**src/rtl/conv_layer_seq_if.sv**
```systemverilog
// Bus bundle for conv_layer_seq: layer configuration and start/status,
// load-block handshake, convolve-engine pixel stream, partial-sum read port
// and output write port. The master side is the sequencer; the slave side is
// the surrounding controller, memories and engine.
interface conv_layer_seq_if #(
    parameter int DATA_W = 16,
    parameter int ADDR_W = 16,
    parameter int CNT_W  = 8
);
    logic              start;
    logic [CNT_W-1:0]  cfg_in_ch;
    logic [CNT_W-1:0]  cfg_out_ch;
    logic [CNT_W-1:0]  cfg_img_size;
    logic [CNT_W-1:0]  cfg_flt_size;
    logic [ADDR_W-1:0] cfg_img_addr;
    logic [ADDR_W-1:0] cfg_flt_addr;
    logic [ADDR_W-1:0] cfg_out_addr;
    logic              busy;
    logic              done;
    logic              err;
    logic              ld_req;
    logic              ld_type;
    logic [ADDR_W-1:0] ld_addr;
    logic [CNT_W-1:0]  ld_size;
    logic              ld_ack;
    logic              cv_start;
    logic              cv_pix_valid;
    logic [DATA_W-1:0] cv_pix;
    logic              cv_pix_ready;
    logic              ps_rd_en;
    logic [ADDR_W-1:0] ps_rd_addr;
    logic [DATA_W-1:0] ps_rd_data;
    logic              wr_en;
    logic [ADDR_W-1:0] wr_addr;
    logic [DATA_W-1:0] wr_data;

    modport master (
        input  start, cfg_in_ch, cfg_out_ch, cfg_img_size, cfg_flt_size,
               cfg_img_addr, cfg_flt_addr, cfg_out_addr,
               ld_ack, cv_pix_valid, cv_pix, ps_rd_data,
        output busy, done, err, ld_req, ld_type, ld_addr, ld_size,
               cv_start, cv_pix_ready, ps_rd_en, ps_rd_addr,
               wr_en, wr_addr, wr_data
    );

    modport slave (
        output start, cfg_in_ch, cfg_out_ch, cfg_img_size, cfg_flt_size,
               cfg_img_addr, cfg_flt_addr, cfg_out_addr,
               ld_ack, cv_pix_valid, cv_pix, ps_rd_data,
        input  busy, done, err, ld_req, ld_type, ld_addr, ld_size,
               cv_start, cv_pix_ready, ps_rd_en, ps_rd_addr,
               wr_en, wr_addr, wr_data
    );
endinterface

```
**src/rtl/conv_layer_seq.sv**
```systemverilog
// Multi-channel convolution sequencer. For each output channel oc and each
// input channel ic it loads image ic and filter (oc,ic), starts the engine and
// accumulates the streamed pixels into output map oc with saturation.
// Optional feature macro: RELU_EN -- when defined, negative results written on
// the last input channel are clamped to zero.
module conv_layer_seq #(
    parameter int DATA_W = 16,
    parameter int ADDR_W = 16,
    parameter int CNT_W  = 8
) (
    input  logic i_clk,
    input  logic i_reset,
    conv_layer_seq_if.master bus
);
    localparam int PW = 2 * CNT_W;

    typedef enum logic [2:0] {
        S_IDLE, S_CHECK, S_LD_IMG, S_LD_FLT, S_RUN, S_DRAIN, S_NEXT, S_DONE
    } state_t;

    state_t            r_state;
    logic [CNT_W-1:0]  r_in_ch, r_out_ch, r_n, r_k, r_ic, r_oc;
    logic [ADDR_W-1:0] r_img_base, r_flt_base, r_out_base;
    logic [ADDR_W-1:0] r_img_ptr, r_flt_ptr, r_out_ptr, r_pix_addr;
    logic [ADDR_W-1:0] r_nn, r_kk;
    logic [PW-1:0]     r_p, r_pix_cnt;
    logic              r_busy, r_done, r_err, r_ld_req, r_ld_type, r_cv_start, r_ready;
    logic [ADDR_W-1:0] r_ld_addr;
    logic [CNT_W-1:0]  r_ld_size;
    logic              r_p1_valid, r_p1_acc, r_p1_last;
    logic [DATA_W-1:0] r_p1_pix;
    logic [ADDR_W-1:0] r_p1_addr;
    logic              r_wr_en;
    logic [ADDR_W-1:0] r_wr_addr;
    logic [DATA_W-1:0] r_wr_data;

    logic              w_hs, w_acc, w_last, w_ic_more, w_oc_more;
    logic [CNT_W:0]    w_ic_inc, w_oc_inc;
    logic [CNT_W-1:0]  w_m;
    logic [PW-1:0]     w_p, w_nn, w_kk;
    logic [DATA_W-1:0] w_wr_val;

    // Signed add at DATA_W+1 bits, clamped to the DATA_W signed range.
    function automatic logic [DATA_W-1:0] sat_add(input logic [DATA_W-1:0] a,
                                                  input logic [DATA_W-1:0] b);
        logic [DATA_W:0] s;
        s = {a[DATA_W-1], a} + {b[DATA_W-1], b};
        if (s[DATA_W] != s[DATA_W-1]) begin
            sat_add = s[DATA_W] ? {1'b1, {(DATA_W-1){1'b0}}} : {1'b0, {(DATA_W-1){1'b1}}};
        end else begin
            sat_add = s[DATA_W-1:0];
        end
    endfunction

    assign w_hs      = bus.cv_pix_valid & r_ready;
    assign w_acc     = (r_ic != CNT_W'(0));
    assign w_ic_inc  = {1'b0, r_ic} + (CNT_W+1)'(1);
    assign w_oc_inc  = {1'b0, r_oc} + (CNT_W+1)'(1);
    assign w_ic_more = (w_ic_inc < {1'b0, r_in_ch});
    assign w_oc_more = (w_oc_inc < {1'b0, r_out_ch});
    assign w_last    = (w_ic_inc == {1'b0, r_in_ch});
    assign w_m       = r_n - r_k + CNT_W'(1);
    assign w_p       = PW'(w_m) * PW'(w_m);
    assign w_nn      = PW'(r_n) * PW'(r_n);
    assign w_kk      = PW'(r_k) * PW'(r_k);

    // Output value of the write stage: pass-through, saturated sum, optional ReLU.
    always_comb begin
        w_wr_val = r_p1_pix;
        if (r_p1_acc) begin
            w_wr_val = sat_add(r_p1_pix, bus.ps_rd_data);
        end else begin
            w_wr_val = r_p1_pix;
        end
`ifdef RELU_EN
        if (r_p1_last && w_wr_val[DATA_W-1]) begin
            w_wr_val = {DATA_W{1'b0}};
        end else begin
            w_wr_val = w_wr_val;
        end
`endif
    end

    // Layer sequencing FSM: channel loops, load handshakes, pass bookkeeping.
    always_ff @(posedge i_clk or negedge i_reset) begin
        if (!i_reset) begin
            r_state <= S_IDLE;
            r_in_ch <= '0; r_out_ch <= '0; r_n <= '0; r_k <= '0; r_ic <= '0; r_oc <= '0;
            r_img_base <= '0; r_flt_base <= '0; r_out_base <= '0;
            r_img_ptr <= '0; r_flt_ptr <= '0; r_out_ptr <= '0; r_pix_addr <= '0;
            r_nn <= '0; r_kk <= '0; r_p <= '0; r_pix_cnt <= '0;
            r_busy <= 1'b0; r_done <= 1'b0; r_err <= 1'b0;
            r_ld_req <= 1'b0; r_ld_type <= 1'b0; r_ld_addr <= '0; r_ld_size <= '0;
            r_cv_start <= 1'b0; r_ready <= 1'b0;
        end else begin
            r_done     <= 1'b0;
            r_err      <= 1'b0;
            r_cv_start <= 1'b0;
            case (r_state)
                S_IDLE: begin
                    if (bus.start) begin
                        r_busy     <= 1'b1;
                        r_in_ch    <= bus.cfg_in_ch;
                        r_out_ch   <= bus.cfg_out_ch;
                        r_n        <= bus.cfg_img_size;
                        r_k        <= bus.cfg_flt_size;
                        r_img_base <= bus.cfg_img_addr;
                        r_flt_base <= bus.cfg_flt_addr;
                        r_out_base <= bus.cfg_out_addr;
                        r_state    <= S_CHECK;
                    end
                end
                S_CHECK: begin
                    r_nn <= ADDR_W'(w_nn);
                    r_kk <= ADDR_W'(w_kk);
                    r_p  <= w_p;
                    if ((r_in_ch == CNT_W'(0)) || (r_out_ch == CNT_W'(0)) ||
                        (r_k == CNT_W'(0)) || (r_k > r_n)) begin
                        r_busy  <= 1'b0;
                        r_done  <= 1'b1;
                        r_err   <= 1'b1;
                        r_state <= S_DONE;
                    end else begin
                        r_ic      <= '0;
                        r_oc      <= '0;
                        r_img_ptr <= r_img_base;
                        r_flt_ptr <= r_flt_base;
                        r_out_ptr <= r_out_base;
                        r_ld_req  <= 1'b1;
                        r_ld_type <= 1'b0;
                        r_ld_addr <= r_img_base;
                        r_ld_size <= r_n;
                        r_state   <= S_LD_IMG;
                    end
                end
                S_LD_IMG: begin
                    if (bus.ld_ack) begin
                        r_ld_type <= 1'b1;
                        r_ld_addr <= r_flt_ptr;
                        r_ld_size <= r_k;
                        r_state   <= S_LD_FLT;
                    end
                end
                S_LD_FLT: begin
                    if (bus.ld_ack) begin
                        r_ld_req   <= 1'b0;
                        r_cv_start <= 1'b1;
                        r_ready    <= 1'b1;
                        r_pix_cnt  <= '0;
                        r_pix_addr <= r_out_ptr;
                        r_state    <= S_RUN;
                    end
                end
                S_RUN: begin
                    if (w_hs) begin
                        r_pix_cnt  <= r_pix_cnt + PW'(1);
                        r_pix_addr <= r_pix_addr + ADDR_W'(1);
                        if (r_pix_cnt + PW'(1) == r_p) begin
                            r_ready <= 1'b0;
                            r_state <= S_DRAIN;
                        end
                    end
                end
                S_DRAIN: begin
                    if (!r_p1_valid && !r_wr_en) begin
                        r_state <= S_NEXT;
                    end
                end
                S_NEXT: begin
                    r_flt_ptr <= r_flt_ptr + r_kk;
                    if (w_ic_more) begin
                        r_ic      <= w_ic_inc[CNT_W-1:0];
                        r_img_ptr <= r_img_ptr + r_nn;
                        r_ld_req  <= 1'b1;
                        r_ld_type <= 1'b0;
                        r_ld_addr <= r_img_ptr + r_nn;
                        r_ld_size <= r_n;
                        r_state   <= S_LD_IMG;
                    end else if (w_oc_more) begin
                        r_ic      <= '0;
                        r_oc      <= w_oc_inc[CNT_W-1:0];
                        r_img_ptr <= r_img_base;
                        r_out_ptr <= r_out_ptr + ADDR_W'(r_p);
                        r_ld_req  <= 1'b1;
                        // A single input image stays resident across output channels.
                        if (r_in_ch == CNT_W'(1)) begin
                            r_ld_type <= 1'b1;
                            r_ld_addr <= r_flt_ptr + r_kk;
                            r_ld_size <= r_k;
                            r_state   <= S_LD_FLT;
                        end else begin
                            r_ld_type <= 1'b0;
                            r_ld_addr <= r_img_base;
                            r_ld_size <= r_n;
                            r_state   <= S_LD_IMG;
                        end
                    end else begin
                        r_busy  <= 1'b0;
                        r_done  <= 1'b1;
                        r_state <= S_DONE;
                    end
                end
                S_DONE: begin
                    r_state <= S_IDLE;
                end
                default: begin
                    r_state <= S_IDLE;
                end
            endcase
        end
    end

    // Two-stage write pipeline: capture pixel at handshake, add and write next cycle.
    always_ff @(posedge i_clk or negedge i_reset) begin
        if (!i_reset) begin
            r_p1_valid <= 1'b0; r_p1_acc <= 1'b0; r_p1_last <= 1'b0;
            r_p1_pix <= '0; r_p1_addr <= '0;
            r_wr_en <= 1'b0; r_wr_addr <= '0; r_wr_data <= '0;
        end else begin
            r_p1_valid <= w_hs;
            if (w_hs) begin
                r_p1_pix  <= bus.cv_pix;
                r_p1_addr <= r_pix_addr;
                r_p1_acc  <= w_acc;
                r_p1_last <= w_last;
            end
            r_wr_en <= r_p1_valid;
            if (r_p1_valid) begin
                r_wr_addr <= r_p1_addr;
                r_wr_data <= w_wr_val;
            end
        end
    end

    assign bus.busy         = r_busy;
    assign bus.done         = r_done;
    assign bus.err          = r_err;
    assign bus.ld_req       = r_ld_req;
    assign bus.ld_type      = r_ld_type;
    assign bus.ld_addr      = r_ld_addr;
    assign bus.ld_size      = r_ld_size;
    assign bus.cv_start     = r_cv_start;
    assign bus.cv_pix_ready = r_ready;
    assign bus.ps_rd_en     = w_hs & w_acc;
    assign bus.ps_rd_addr   = r_pix_addr;
    assign bus.wr_en        = r_wr_en;
    assign bus.wr_addr      = r_wr_addr;
    assign bus.wr_data      = r_wr_data;
endmodule
```
**src/flat_wrapper.sv**
```systemverilog
// flat-port wrapper written by rule: the top's interface ports become plain ports
module conv_layer_seq_flat 
#(
    parameter int DATA_W = 16,
    parameter int ADDR_W = 16,
    parameter int CNT_W  = 8
)
  (i_clk, i_reset, bus_start, bus_cfg_in_ch, bus_cfg_out_ch, bus_cfg_img_size, bus_cfg_flt_size, bus_cfg_img_addr, bus_cfg_flt_addr, bus_cfg_out_addr, bus_ld_ack, bus_cv_pix_valid, bus_cv_pix, bus_ps_rd_data, bus_busy, bus_done, bus_err, bus_ld_req, bus_ld_type, bus_ld_addr, bus_ld_size, bus_cv_start, bus_cv_pix_ready, bus_ps_rd_en, bus_ps_rd_addr, bus_wr_en, bus_wr_addr, bus_wr_data);
  conv_layer_seq_if #(.DATA_W(DATA_W), .ADDR_W(ADDR_W), .CNT_W(CNT_W)) bus_i ();
  input  logic i_clk;
  input  logic i_reset;
  input wire logic [$bits(bus_i.start)-1:0] bus_start;
  input wire logic [$bits(bus_i.cfg_in_ch)-1:0] bus_cfg_in_ch;
  input wire logic [$bits(bus_i.cfg_out_ch)-1:0] bus_cfg_out_ch;
  input wire logic [$bits(bus_i.cfg_img_size)-1:0] bus_cfg_img_size;
  input wire logic [$bits(bus_i.cfg_flt_size)-1:0] bus_cfg_flt_size;
  input wire logic [$bits(bus_i.cfg_img_addr)-1:0] bus_cfg_img_addr;
  input wire logic [$bits(bus_i.cfg_flt_addr)-1:0] bus_cfg_flt_addr;
  input wire logic [$bits(bus_i.cfg_out_addr)-1:0] bus_cfg_out_addr;
  input wire logic [$bits(bus_i.ld_ack)-1:0] bus_ld_ack;
  input wire logic [$bits(bus_i.cv_pix_valid)-1:0] bus_cv_pix_valid;
  input wire logic [$bits(bus_i.cv_pix)-1:0] bus_cv_pix;
  input wire logic [$bits(bus_i.ps_rd_data)-1:0] bus_ps_rd_data;
  output wire logic [$bits(bus_i.busy)-1:0] bus_busy;
  output wire logic [$bits(bus_i.done)-1:0] bus_done;
  output wire logic [$bits(bus_i.err)-1:0] bus_err;
  output wire logic [$bits(bus_i.ld_req)-1:0] bus_ld_req;
  output wire logic [$bits(bus_i.ld_type)-1:0] bus_ld_type;
  output wire logic [$bits(bus_i.ld_addr)-1:0] bus_ld_addr;
  output wire logic [$bits(bus_i.ld_size)-1:0] bus_ld_size;
  output wire logic [$bits(bus_i.cv_start)-1:0] bus_cv_start;
  output wire logic [$bits(bus_i.cv_pix_ready)-1:0] bus_cv_pix_ready;
  output wire logic [$bits(bus_i.ps_rd_en)-1:0] bus_ps_rd_en;
  output wire logic [$bits(bus_i.ps_rd_addr)-1:0] bus_ps_rd_addr;
  output wire logic [$bits(bus_i.wr_en)-1:0] bus_wr_en;
  output wire logic [$bits(bus_i.wr_addr)-1:0] bus_wr_addr;
  output wire logic [$bits(bus_i.wr_data)-1:0] bus_wr_data;
  assign bus_i.start = bus_start;
  assign bus_i.cfg_in_ch = bus_cfg_in_ch;
  assign bus_i.cfg_out_ch = bus_cfg_out_ch;
  assign bus_i.cfg_img_size = bus_cfg_img_size;
  assign bus_i.cfg_flt_size = bus_cfg_flt_size;
  assign bus_i.cfg_img_addr = bus_cfg_img_addr;
  assign bus_i.cfg_flt_addr = bus_cfg_flt_addr;
  assign bus_i.cfg_out_addr = bus_cfg_out_addr;
  assign bus_i.ld_ack = bus_ld_ack;
  assign bus_i.cv_pix_valid = bus_cv_pix_valid;
  assign bus_i.cv_pix = bus_cv_pix;
  assign bus_i.ps_rd_data = bus_ps_rd_data;
  assign bus_busy = bus_i.busy;
  assign bus_done = bus_i.done;
  assign bus_err = bus_i.err;
  assign bus_ld_req = bus_i.ld_req;
  assign bus_ld_type = bus_i.ld_type;
  assign bus_ld_addr = bus_i.ld_addr;
  assign bus_ld_size = bus_i.ld_size;
  assign bus_cv_start = bus_i.cv_start;
  assign bus_cv_pix_ready = bus_i.cv_pix_ready;
  assign bus_ps_rd_en = bus_i.ps_rd_en;
  assign bus_ps_rd_addr = bus_i.ps_rd_addr;
  assign bus_wr_en = bus_i.wr_en;
  assign bus_wr_addr = bus_i.wr_addr;
  assign bus_wr_data = bus_i.wr_data;
  conv_layer_seq #(.DATA_W(DATA_W), .ADDR_W(ADDR_W), .CNT_W(CNT_W)) u_core (.i_clk(i_clk), .i_reset(i_reset), .bus(bus_i));
endmodule
```
**config.mk**
```make
export PLATFORM = ihp-sg13g2
export DESIGN_NAME = conv_layer_seq_flat
export DESIGN_NICKNAME = d
export VERILOG_FILES = /design/src/rtl/conv_layer_seq_if.sv /design/src/rtl/conv_layer_seq.sv /design/src/flat_wrapper.sv
export SDC_FILE = /design/constraint.sdc
export NUM_CORES = 1
export LEC_CHECK = 0
export ABC_CLOCK_PERIOD_IN_PS = 5850
export BUFFER_PORTS_ARGS = -buffer_cell sg13g2_buf_2
export CAP_MARGIN = 40
export CORE_UTILIZATION = 24
export CTS_BUF_LIST = sg13g2_buf_8
export DETAILED_ROUTE_END_ITERATION = 7
export GPL_TIMING_DRIVEN = 0
export PLACE_DENSITY = 0.48
export SYNTH_ARGS = -nofsm -noshare
export SYNTH_HDL_FRONTEND = slang
export SYNTH_SLANG_ARGS = --single-unit
export TNS_END_PERCENT = 10
```
**constraint.sdc**
```tcl
create_clock -name i_clk -period 5.85 [get_ports i_clk]
set_clock_uncertainty 0.1 [all_clocks]
set_input_delay 0.2925 -clock i_clk [delete_from_list [all_inputs] [get_ports i_clk]]
set_output_delay 0.2925 -clock i_clk [all_outputs]
set_load 0.02 [all_outputs]
```
==> impl_metrics.csv, run 1 <==
group,metric,value,unit
run_status,status,"finished, final reports clean",
cells_and_area,drive_gt1_share,8.57,%
sta,fin_crit,4.07,ns
floorplanning,ioPinCount,198,
floorplanning,nWellTaps,0,
route,wl_metal2,58900,um
logic_synthesis,syn-cell-area,0.0424,mm^2
cells_and_area,nets,3666,
cts,cts_setup_buffers,0,
worst_setup_path,start_kind,"flip-flop",
hold_path,hold_depth,2,
cells_and_area,final_common_cell,"buf_1",
logic_synthesis,syn_nets,3151,
sta,setup_violations,0,
logic_synthesis,syn_area_per_cell,14.0,um^2
route,wl_metal4,4230,um
cts,clock_sinks,322,
worst_setup_path,reg2reg_to,"u_core.r_out_ptr[8]",
logic_synthesis,synth_top_area_share,37.2,%
cts,insertion_delay,0.34,ns
grt,antenna_found_initial,3,
placed_design,post-place-ws,1.84,ns
logic_synthesis,yosysWarnings,1,
floorplanning,dieHeight,455,um
placed_design,gp_congestion,0.503,
sta,drv_fanout,0,
grt,grt_max_degree,9,
route,metal3_length,57800,um
placed_design,io_buffers,192,
power_and_ir_drop,pwr_density_cell,92.8,mW/mm^2
sta,relSlewSlack,77.3,%
logic_synthesis,synth_seq_cells,322,
cells_and_area,num-fill-cells,12100,
logic_synthesis,synth-seq-area-share,37.2,%
hold_path,hold_path.class,"in2reg",
cells_and_area,register_area,0.0158,mm^2
sta,hold_viol_final,0,
grt,grt-ovfl-total,0,
route,top_layer_used,"Metal5",
placed_design,postPlaceCellArea,0.0457,mm^2
floorplanning,core_area,0.174,mm^2
floorplanning,num_rows,110,
worst_setup_path,path_max_fanout,8,
worst_setup_path,cp-startpoint,"u_core.r_n[2]",
worst_setup_path,rrSetupSlack,1.78,ns
logic_synthesis,synth_top_cell_by_area,"dfrbpq_1",
floorplanning,fp.dieArea,0.207,mm^2
sta,worst_slack,1.78,ns
cells_and_area,final_area,0.0480,mm^2
route,vias_per_cell,6.43,
route,antenna_left,0,
route,drc,0,
cts,tritoncts,"done",
cts,cts_buffer_depth,3,
cells_and_area,diodes,0,
cells_and_area,layout_common_cells,"553 x buf_1, 369 x o21ai_1, 322 x dfrbpq_1",
power_and_ir_drop,power_frac_clock,31.2,%
cells_and_area,multi_input_area,0.0229,mm^2
grt,track_usage,7.35,%
worst_setup_path,crit_arrival,4.16,ns
route,wl_per_cell,34.0,um
power_and_ir_drop,swShare,15.7,%
logic_synthesis,yosysUniqueCellTypes,36,
route,wirelength,121000,um
cts,h-tree-depth,3,
worst_setup_path,crit_end,"u_core.r_out_ptr[8]",
grt,grt_pass1_vias,22800,
power_and_ir_drop,seqPwrFrac,66.2,%
placed_design,dp_hpwl,99300,um
sta,rsz0062_at_grt,"no",
power_and_ir_drop,p_int,0.00375,W
power_and_ir_drop,vdd_drop_max,2760,uV
power_and_ir_drop,leakagePower,8070,nW
sta,hold-worst-slack,0.0508,ns
run,drv_cap,0,
grt,grt_pass1_wl,175000,um
sta,drv_slew,0,
sta,timing.fmax,246,MHz
sta,worst-slew-pin-transition,0.568,ns
route,drt_first_pass_iters,5,
route,vias,22900,
worst_setup_path,rr_worst_depth,20,
sta,tns,0,ns
cts,cts.clk_slew.worst_paths,0.03,ns
worst_setup_path,end_kind,"flip-flop",
logic_synthesis,synthTopCellsByArea,"dfrbpq_1 37%, o21ai_1 7.9%, mux2_1 6.9%",
floorplanning,die_w,455,um
sta,post-route-period-util,69.5,%
power_and_ir_drop,comb_power_share,2.6,%
cts,cts_root_buf,"buf_8",
worst_setup_path,required,5.94,ns
floorplanning,start_util,24.3,%
route,dr.first_iter.drc_count,1316,
worst_setup_path,setup.worst_path.class,"reg2reg",
worst_setup_path,reg2reg_from,"u_core.r_n[2]",
cts,cts_buffers,52,
power_and_ir_drop,switching_power,0.000698,W
cells_and_area,synthToLayoutAreaGrowth,13.3,%
logic_synthesis,synthCells,3034,
==> how the worst min path moves through the flow <==
stage	slack (ns)	to	startpoint
after floorplan	0.09	u_core.bus.wr_en	u_core.r_p1_valid
after global placement	0.1	u_core.bus.wr_en	u_core.r_p1_valid
after detailed placement	0.10	u_core.bus.wr_en	u_core.r_p1_valid
after CTS	0.00006	u_core.r_p1_pix[9]	bus_cv_pix[9]
after global routing	0.001	u_core.r_flt_base[7]	bus_cfg_flt_addr[7]
final	0.05	u_core.r_flt_base[13]	bus_cfg_flt_addr[13]
==> per-stage QoR <==
| step | instances | utilization, % | power (W) |
|---|---|---|---|
| 6_report | 3559 | 27.5 | 0.00446 |
| 5_1_grt | 3559 | 27.5 | 0.00457 |
| 4_1_cts | 3527 | 27.2 | 0.00446 |
| 3_5_place_dp | 3439 | 26.2 | 0.00308 |
| 3_3_place_gp | 3226 | 25.3 | 0.00310 |
| 2_1_floorplan | 3034 | - | 0.00300 |
==> power groups by stage <==
stage	registers (W)	logic [W]	clock network [W]
floorplan	0.00299	0.0000138	0
global route	0.00295	0.000130	0.00149
finish	0.00295	0.000118	0.00139
detailed placement	0.00298	0.0000961	0
global placement	0.00302	0.0000843	0
CTS	0.00295	0.000107	0.00140
==> state kept, by name, indices dropped and copies added (netlist names), 16 cells and up <==
signal	flops
u_core.bus.ld_addr	16
u_core.bus.ps_rd_addr	16
u_core.bus.wr_addr	16
u_core.bus.wr_data	16
u_core.r_flt_base	16
u_core.r_flt_ptr	16
u_core.r_img_base	16
u_core.r_img_ptr	16
u_core.r_out_base	16
u_core.r_out_ptr	16
u_core.r_p1_addr	16
u_core.r_p1_pix	16
u_core.r_pix_cnt	16
==> cell usage after synthesis (all sizes together) <==
cell type	instances
or2	30
dfrbpq	322
and2	67
a221oi	60
mux2	160
and3	13
and4	3
nor4	23
xor2	59
buf	380
a21oi	203
o21ai	369
nand2b	59
nand2	315
nand4	29
nand3b	23
or3	13
nor2	224
xnor2	172
nor2b	41
nand3	91
nor3	65
or4	3
a22oi	122
inv	124
a21o	64
==> cells by family after synthesis <==
group / count (synthesis) / synth area share [%]
AOI/OAI and AO/OA: 818 / 19.4
xor gates and xnor gates: 231 / 7.91
buffers and inverters: 504 / 8.73
DFF: 322 / 37.2
muxes: 160 / 6.85
and+or+nand+nor: 999 / 19.9
==> final cells by class <==
| class | count | area share (%) |
|---|---|---|
| Inverter | 124 | 1.41 |
| Clock buffer | 59 | 2.90 |
| Timing Repair Buffer | 461 | 8.75 |
| Buffer | 380 | 6.30 |
| Multi-Input combinational cell | 2208 | 47.7 |
| Sequential cell | 322 | 32.9 |
| Clock inverter | 5 | 0.0945 |
==> worst max-delay path, stage by stage (launching register included) <==
cell	delay, ns
dfrbpq_1	0.17
buf_4	0.10
buf_1	0.11
buf_1	0.23
inv_1	0.28
a221oi_1	0.23
nor3_1	0.07
o21ai_1	0.10
a21oi_1	0.11
o21ai_1	0.11
nand3b_1	0.12
nand3_1	0.07
a21oi_1	0.15
nor3_1	0.15
buf_1	0.19
buf_1	0.23
nor2_1	0.19
nor3_1	0.49
buf_1	0.30
buf_1	0.28
a22oi_1	0.13
==> timing repair <==
item | 4_1_cts | 5_1_grt
hold buffers | 24 | 32
resized for setup | 0 | 0
endpoints found under the hold margin | 24 | 32
==> layer usage <==
metal	global-route usage (%)	vias up
Metal5	0	-
Metal4	0.156	2
Metal3	12.7	575
Metal2	16.9	10700
Metal1	-	11600
Note: power is estimated with default switching activity, not from simulation.
==> inputs of run 2 (changes only) <==
Settings changed: ABC_AREA set to 1, ABC_CLOCK_PERIOD_IN_PS 5850 to 3500, PLACE_DENSITY 0.48 to 0.5.
Clock period 5.85 ns to 3.5 ns, I/O delays scaled along.
==> run 2 against run 1 <==
Net effect:
- wire length decreased by 17%
- critical path type unchanged
- global-route usage decreased by 0.44 points
- sequential share of layout area increased by 2.9 points
- die area decreased by 11%
- final cell count decreased by 7.3%
- register-to-register slack got worse by 1.6 ns
- hold slack got worse by 0.0056 ns
- via count decreased by 16%
- largest cell class unchanged
- maximum frequency increased by 24%
- setup slack got worse by 1.6 ns
==> impl_metrics.csv, run 2 <==
group,metric,value,unit
placed_design,dp_hpwl,82900,um
logic_synthesis,synth_top_cell_by_area,"dfrbpq_1",
worst_setup_path,start_kind,"flip-flop",
logic_synthesis,synth_compound_area_share,15.2,%
route,drc,0,
placed_design,gp_congestion,0.503,
cells_and_area,synthToLayoutAreaGrowth,17.4,%
worst_setup_path,max_stage_delay,0.19,ns
hold_path,hold_end,"u_core.r_img_base[8]",
cells_and_area,drive_gt1_share,12.5,%
logic_synthesis,synth_xor_area_share,8.08,%
logic_synthesis,ys.flop_type,"dfrbpq_1",
logic_synthesis,synthCells,2747,
sta,worst-slew-pin-transition,0.338,ns
route,dr.first_iter.drc_count,896,
cts,cts_buffer_depth,3,
route,drt_first_pass_iters,4,
logic_synthesis,syn_area_per_cell,13.7,um^2
placed_design,dp.cells,3096,
grt,track_usage,6.91,%
logic_synthesis,yosysWarnings,1,
worst_setup_path,crit_top_cell,"nand2_2",
sta,hold-worst-slack,0.0452,ns
route,wirelength,101000,um
worst_setup_path,end_kind,"flip-flop",
grt,grt_pass1_wl,146000,um
cells_and_area,layout_common_cells,"407 x nand2_1, 321 x dfrbpq_1, 315 x inv_1",
route,wl_per_cell,30.6,um
floorplanning,ioPinCount,198,
logic_synthesis,synthTopCellsByArea,"dfrbpq_1 42%, nand2_1 8.2%, o21ai_1 6.4%",
hold_path,hold_depth,3,
cells_and_area,final_common_cell,"nand2_1",
sta,drv_fanout,0,
cells_and_area,num-fill-cells,10700,
grt,grt_max_degree,9,
route,metal3_length,48900,um
sta,fin_crit,3.29,ns
sta,post-route-period-util,94.1,%
grt,grt_pass1_vias,19800,
route,antenna_left,0,
cells_and_area,instances_no_fill,3300,
sta,relSlewSlack,86.5,%
floorplanning,fp.dieArea,0.185,mm^2
cells_and_area,multi_input_area,0.0188,mm^2
sta,rsz0062_at_grt,"yes",
route,wl_metal2,49600,um
placed_design,io_buffers,197,
worst_setup_path,rrSetupSlack,0.21,ns
logic_synthesis,synth_comb_area_leader,"simple AND/OR/NAND/NOR gates",
worst_setup_path,required,3.58,ns
sta,setup_violations,0,
cts,cts.clk_slew.worst_paths,0.04,ns
cells_and_area,nets,3408,
floorplanning,core_area,0.155,mm^2
route,vias_per_cell,5.83,
route,wl_metal4,2440,um
worst_setup_path,cpMaxStageDelayCell,"dfrbpq_1",
worst_setup_path,path_max_fanout,8,
logic_synthesis,synthTopCellsByCount,"423 x nand2_1, 322 x dfrbpq_1, 317 x inv_1",
logic_synthesis,syn_nets,2864,
hold_path,min_from,"bus_cfg_img_addr[8]",
logic_synthesis,syn-cell-area,0.0376,mm^2
logic_synthesis,synth_top_area_share,42.0,%
worst_setup_path,reg2reg_to,"u_core.r_p[14]",
floorplanning,start_util,24.2,%
cts,insertion_delay,0.33,ns
sta,timing.fmax,304,MHz
logic_synthesis,synth_seq_cells,322,
worst_setup_path,crit_buf_inv,5,
hold_path,hold_path.class,"in2reg",
worst_setup_path,crit_arrival,3.38,ns
grt,grt-ovfl-total,0,
worst_setup_path,reg2reg_from,"u_core.r_k[3]",
worst_setup_path,setup.worst_path.class,"reg2reg",
sta,hold_viol_final,0,
cells_and_area,diodes,0,
route,vias,19200,
logic_synthesis,yosysUniqueCellTypes,35,
worst_setup_path,rr_worst_depth,34,
floorplanning,dieHeight,431,um
cts,h-tree-depth,3,
run_status,status,"finished, final reports clean",
cts,cts_root_buf,"buf_8",
floorplanning,num_rows,104,
sta,drv_slew,0,
grt,antenna_found_initial,0,
floorplanning,die_w,431,um
cts,cts_buffers,51,
floorplanning,nWellTaps,0,
cts,clock_sinks,322,
cells_and_area,register_area,0.0158,mm^2
run,drv_cap,0,
logic_synthesis,yosysMostFrequentCell,"nand2_1",
logic_synthesis,synth-seq-area-share,42.0,%
logic_synthesis,synth-simple-area-share,23.0,%
logic_synthesis,synth.mux.area_fraction,3.28,%
cts,tritoncts,"done",
worst_setup_path,path_delay_family,"simple AND/OR/NAND/NOR gates",
==> run 2: worst max-delay path by stage <==
stage / startpoint / slack (ns) / end / cells past startpoint
after global routing: u_core.r_k[2] / -0.12 / u_core.r_p[12] / 33
after CTS: u_core.r_n[0] / 0.002 / u_core.r_p[14] / 35
after detailed placement: u_core.r_k[1] / -0.26 / u_core.r_p[14] / 35
after global placement: i_reset / -1.27 / u_core.r_out_base[4] / 1
after floorplan: u_core.r_k[2] / 0.61 / u_core.r_p[12] / 35
final: u_core.r_k[3] / 0.21 / u_core.r_p[14] / 34
==> run 2: repair_timing <==
| action | CTS | global route |
|---|---|---|
| hold buffers | 95 | 0 |
| gates resized for setup | 9 | 73 |
| endpoints found under the hold margin | 95 | 0 |
| setup buffers | 7 | 46 |
| gates cloned | 0 | 0 |
| endpoints found under the setup margin | 7 | 43 |
| pin swaps | 5 | 51 |
==> run 2: area by class of cell <==
type / count / area share [%]
multi-input cells: 1949 / 42.5
clock inverters: 4 / 0.0741
plain buffers: 140 / 2.86
clock buffers: 58 / 3.10
inverters: 331 / 4.23
repair buffers: 496 / 11.4
flip-flops and latches: 322 / 35.8
==> run 2: layer usage <==
layer / up-vias / share of wire, % / GRT usage (%)
Metal5: - / 0 / 0
Metal4: 0 / 2.4 / 0.140
Metal3: 303 / 48 / 12.3
Metal2: 8741 / 49 / 15.4
Metal1: 10200 / - / -
==> run 2: metrics by stage <==
| stage | setup WS [ns] | instance area, um^2 | setup TNS (ns) | utilization (%) |
|---|---|---|---|---|
| floorplan | 0.609 | 37600 | 0 | - |
| detailed placement | -0.257 | 40500 | -1.26 | 26.0 |
| global placement | -1.27 | 39300 | -371.74 | 25.3 |
| CTS | 0.00153 | 43500 | 0 | 28.0 |
| finish | 0.206 | 44100 | 0 | 28.4 |
| global route | -0.121 | 44100 | -0.626 | 28.4 |
==> run 2: kinds of logic (layout without fill, tap and decap cells) <==
kind of cell	Yosys count	after routing
AO/OA/AOI/OAI	596	596
XOR/XNOR	209	209
buffers and inverters	476	1029
flip-flops	322	322
multiplexers	68	68
AND/OR/NAND/NOR	1076	1076
==> run 2: worst reg2reg max path, delay by kind of cell, from the launching register on <==
kind | cells | stage delay, ns
DFF | 1 | 0.19
buffers and inverters | 5 | 0.45
and+or+nand+nor | 23 | 1.72
xor gates and xnor gates | 2 | 0.33
AOI/OAI and AO/OA | 4 | 0.38
Power of run 2 is left out: the tool's default activity adds up to more than one toggle a clock period on the data nets, which glitch-free logic cannot reach.
==> inputs of run 3 (changes only) <==
--- a/config.mk
+++ b/config.mk
@@ -11,2 +11,3 @@
 export CAP_MARGIN = 40
+export CORE_ASPECT_RATIO = 1.25
 export CORE_UTILIZATION = 24
@@ -14,3 +15,2 @@
 export DETAILED_ROUTE_END_ITERATION = 7
-export GPL_TIMING_DRIVEN = 0
 export PLACE_DENSITY = 0.5
--- a/constraint.sdc
+++ b/constraint.sdc
@@ -4,2 +4,2 @@
 set_output_delay 0.175 -clock i_clk [all_outputs]
-set_load 0.02 [all_outputs]
+set_load 0.1 [all_outputs]
==> run 3 against run 2 <==
Net effect:
- first-iteration DRC count decreased by 11%
- utilization decreased by 1.0 points
- setup slack improved by 0.077 ns
- die area about the same
- register-to-register slack improved by 0.08 ns
- count of clock-buffer cells in the layout unchanged
- via count decreased by 3.7%
- critical path depth unchanged
- largest cell class unchanged
- final area decreased by 3.8%
- critical path type unchanged
==> impl_metrics.csv, run 3 (synthesized netlist as in run 2, its figures left out) <==
group,metric,value,unit
placed_design,io_buffers,197,
placed_design,gp_congestion,0.518,
floorplanning,core_area,0.155,mm^2
worst_setup_path,crit_arrival,3.32,ns
sta,worst-slew-pin-transition,0.512,ns
worst_setup_path,max_stage_delay,0.24,ns
run_status,status,"finished, final reports clean",
floorplanning,dieHeight,477,um
route,wirelength,89300,um
sta,setup_violations,0,
grt,grt_pass1_vias,18700,
floorplanning,nWellTaps,0,
cells_and_area,final_common_cell,"nand2_1",
floorplanning,fp.dieArea,0.186,mm^2
grt,track_usage,6.12,%
sta,post-route-period-util,91.9,%
cts,tritoncts,"done",
hold_path,min_from,"bus_ps_rd_data[15]",
route,antenna_left,0,
worst_setup_path,path_max_fanout,8,
cells_and_area,final_area,0.0424,mm^2
cts,cts_buffers,50,
cts,insertion_delay,0.33,ns
grt,grt_pass1_wl,133000,um
worst_setup_path,start_kind,"flip-flop",
worst_setup_path,end_kind,"flip-flop",
placed_design,postPlaceCellArea,0.0394,mm^2
route,drt_first_pass_iters,4,
cells_and_area,layout_common_cells,"423 x nand2_1, 318 x inv_1, 316 x dfrbpq_1",
route,dr.first_iter.drc_count,801,
cts,clock_sinks,322,
cells_and_area,nets,3261,
sta,rsz0062_at_grt,"yes",
worst_setup_path,path_delay_family,"simple AND/OR/NAND/NOR gates",
cts,cts_root_buf,"buf_8",
worst_setup_path,required,3.61,ns
route,drc,0,
cts,cts.clk_slew.worst_paths,0.04,ns
worst_setup_path,cpMaxStageDelayCell,"dfrbpq_2",
cells_and_area,drive_gt1_share,10.8,%
sta,timing.fmax,311,MHz
worst_setup_path,crit_buf_inv,2,
sta,drv_slew,0,
cts,h-tree-depth,3,
grt,grt_max_degree,9,
run,drv_cap,0,
worst_setup_path,cp-startpoint,"u_core.r_n[1]",
sta,drv_fanout,0,
cts,cts_buffer_depth,3,
floorplanning,start_util,24.2,%
hold_path,hold_path.class,"in2reg",
grt,grt-ovfl-total,0,
route,vias_per_cell,5.88,
floorplanning,die_w,389,um
cells_and_area,num-fill-cells,10700,
sta,hold-worst-slack,0.143,ns
sta,hold_viol_final,0,
sta,fin_crit,3.22,ns
worst_setup_path,setup.worst_path.class,"reg2reg",
cells_and_area,diodes,0,
floorplanning,num_rows,116,
route,vias,18500,
floorplanning,ioPinCount,198,
route,wl_per_cell,28.3,um
worst_setup_path,crit_top_cell,"nand2_2",
cells_and_area,synthToLayoutAreaGrowth,12.9,%
placed_design,dp_hpwl,73500,um
sta,relSlewSlack,79.6,%
grt,antenna_found_initial,0,
worst_setup_path,reg2reg_from,"u_core.r_n[1]",
run 3: changes by cell type in the layout (fill, tap and decap cells not counted), sizes merged:
cell / previous run / this run
dlygate4sd3: 95 / 96
buf: 599 / 452
inv: 335 / 333
run 3: through the flow:
| step | setup slack (ns) | util, % | cells | TNS [ns] |
|---|---|---|---|---|
| floorplan | 0.609 | - | 2747 | 0 |
| global placement | 0.302 | 25.5 | 2992 | 0 |
| detailed placement | 0.238 | 25.5 | 2992 | 0 |
| CTS | 0.172 | 27.4 | 3148 | 0 |
| global route | -0.0362 | 27.4 | 3152 | -0.0736 |
| finish | 0.283 | 27.4 | 3152 | 0 |
run 3: timing repair:
item / in CTS / in global routing
resized for setup: 0 / 8
hold endpoints to repair: 96 / 0
hold buffers: 96 / 0
setup endpoints to repair: 0 / 9
setup buffers: 0 / 4
run 3: worst paths after layout:
path                       depth (start not counted)                      to  slack (ns)
setup reg to reg                                  34          u_core.r_p[13]        0.28
setup / recovery                                  34          u_core.r_p[13]        0.28
hold reg to reg                                    2      u_core.bus.ld_type        0.19
hold / removal                                     5  u_core.bus.wr_data[15]        0.14
min in group asynchronous                          2   u_core.bus.wr_addr[0]        0.27
max in group asynchronous                          5    u_core.r_img_ptr[13]        2.26
run 3: final cells by class:
class	count	area, um^2	area share [%]
Inverter	331	1860	4.38
Clock buffer	58	1370	3.22
Sequential cell	322	15800	37.2
Clock inverter	2	12.7	0.0299
Multi-Input combinational cell	1949	18600	43.8
Timing Repair Buffer	490	4810	11.3
run 3: layer usage:
layer	share of wire, %	global-route usage (%)	vias to the layer above	wire (um)
Metal1	-	-	9928	-
Metal2	53	15.0	8343	47700
Metal3	44	9.94	258	39700
Metal4	2.0	0.0157	0	1820
Metal5	0	0	-	0
run 3: worst register-to-register path, delay by kind of cell, from the launching register on:
family / cells / stage delay [ns]
AO/OA/AOI/OAI: 3 / 0.39
XOR/XNOR: 2 / 0.33
buffers and inverters: 2 / 0.11
flip-flops: 1 / 0.24
AND/OR/NAND/NOR: 27 / 1.92
Power of run 3 is left out for the same reason.
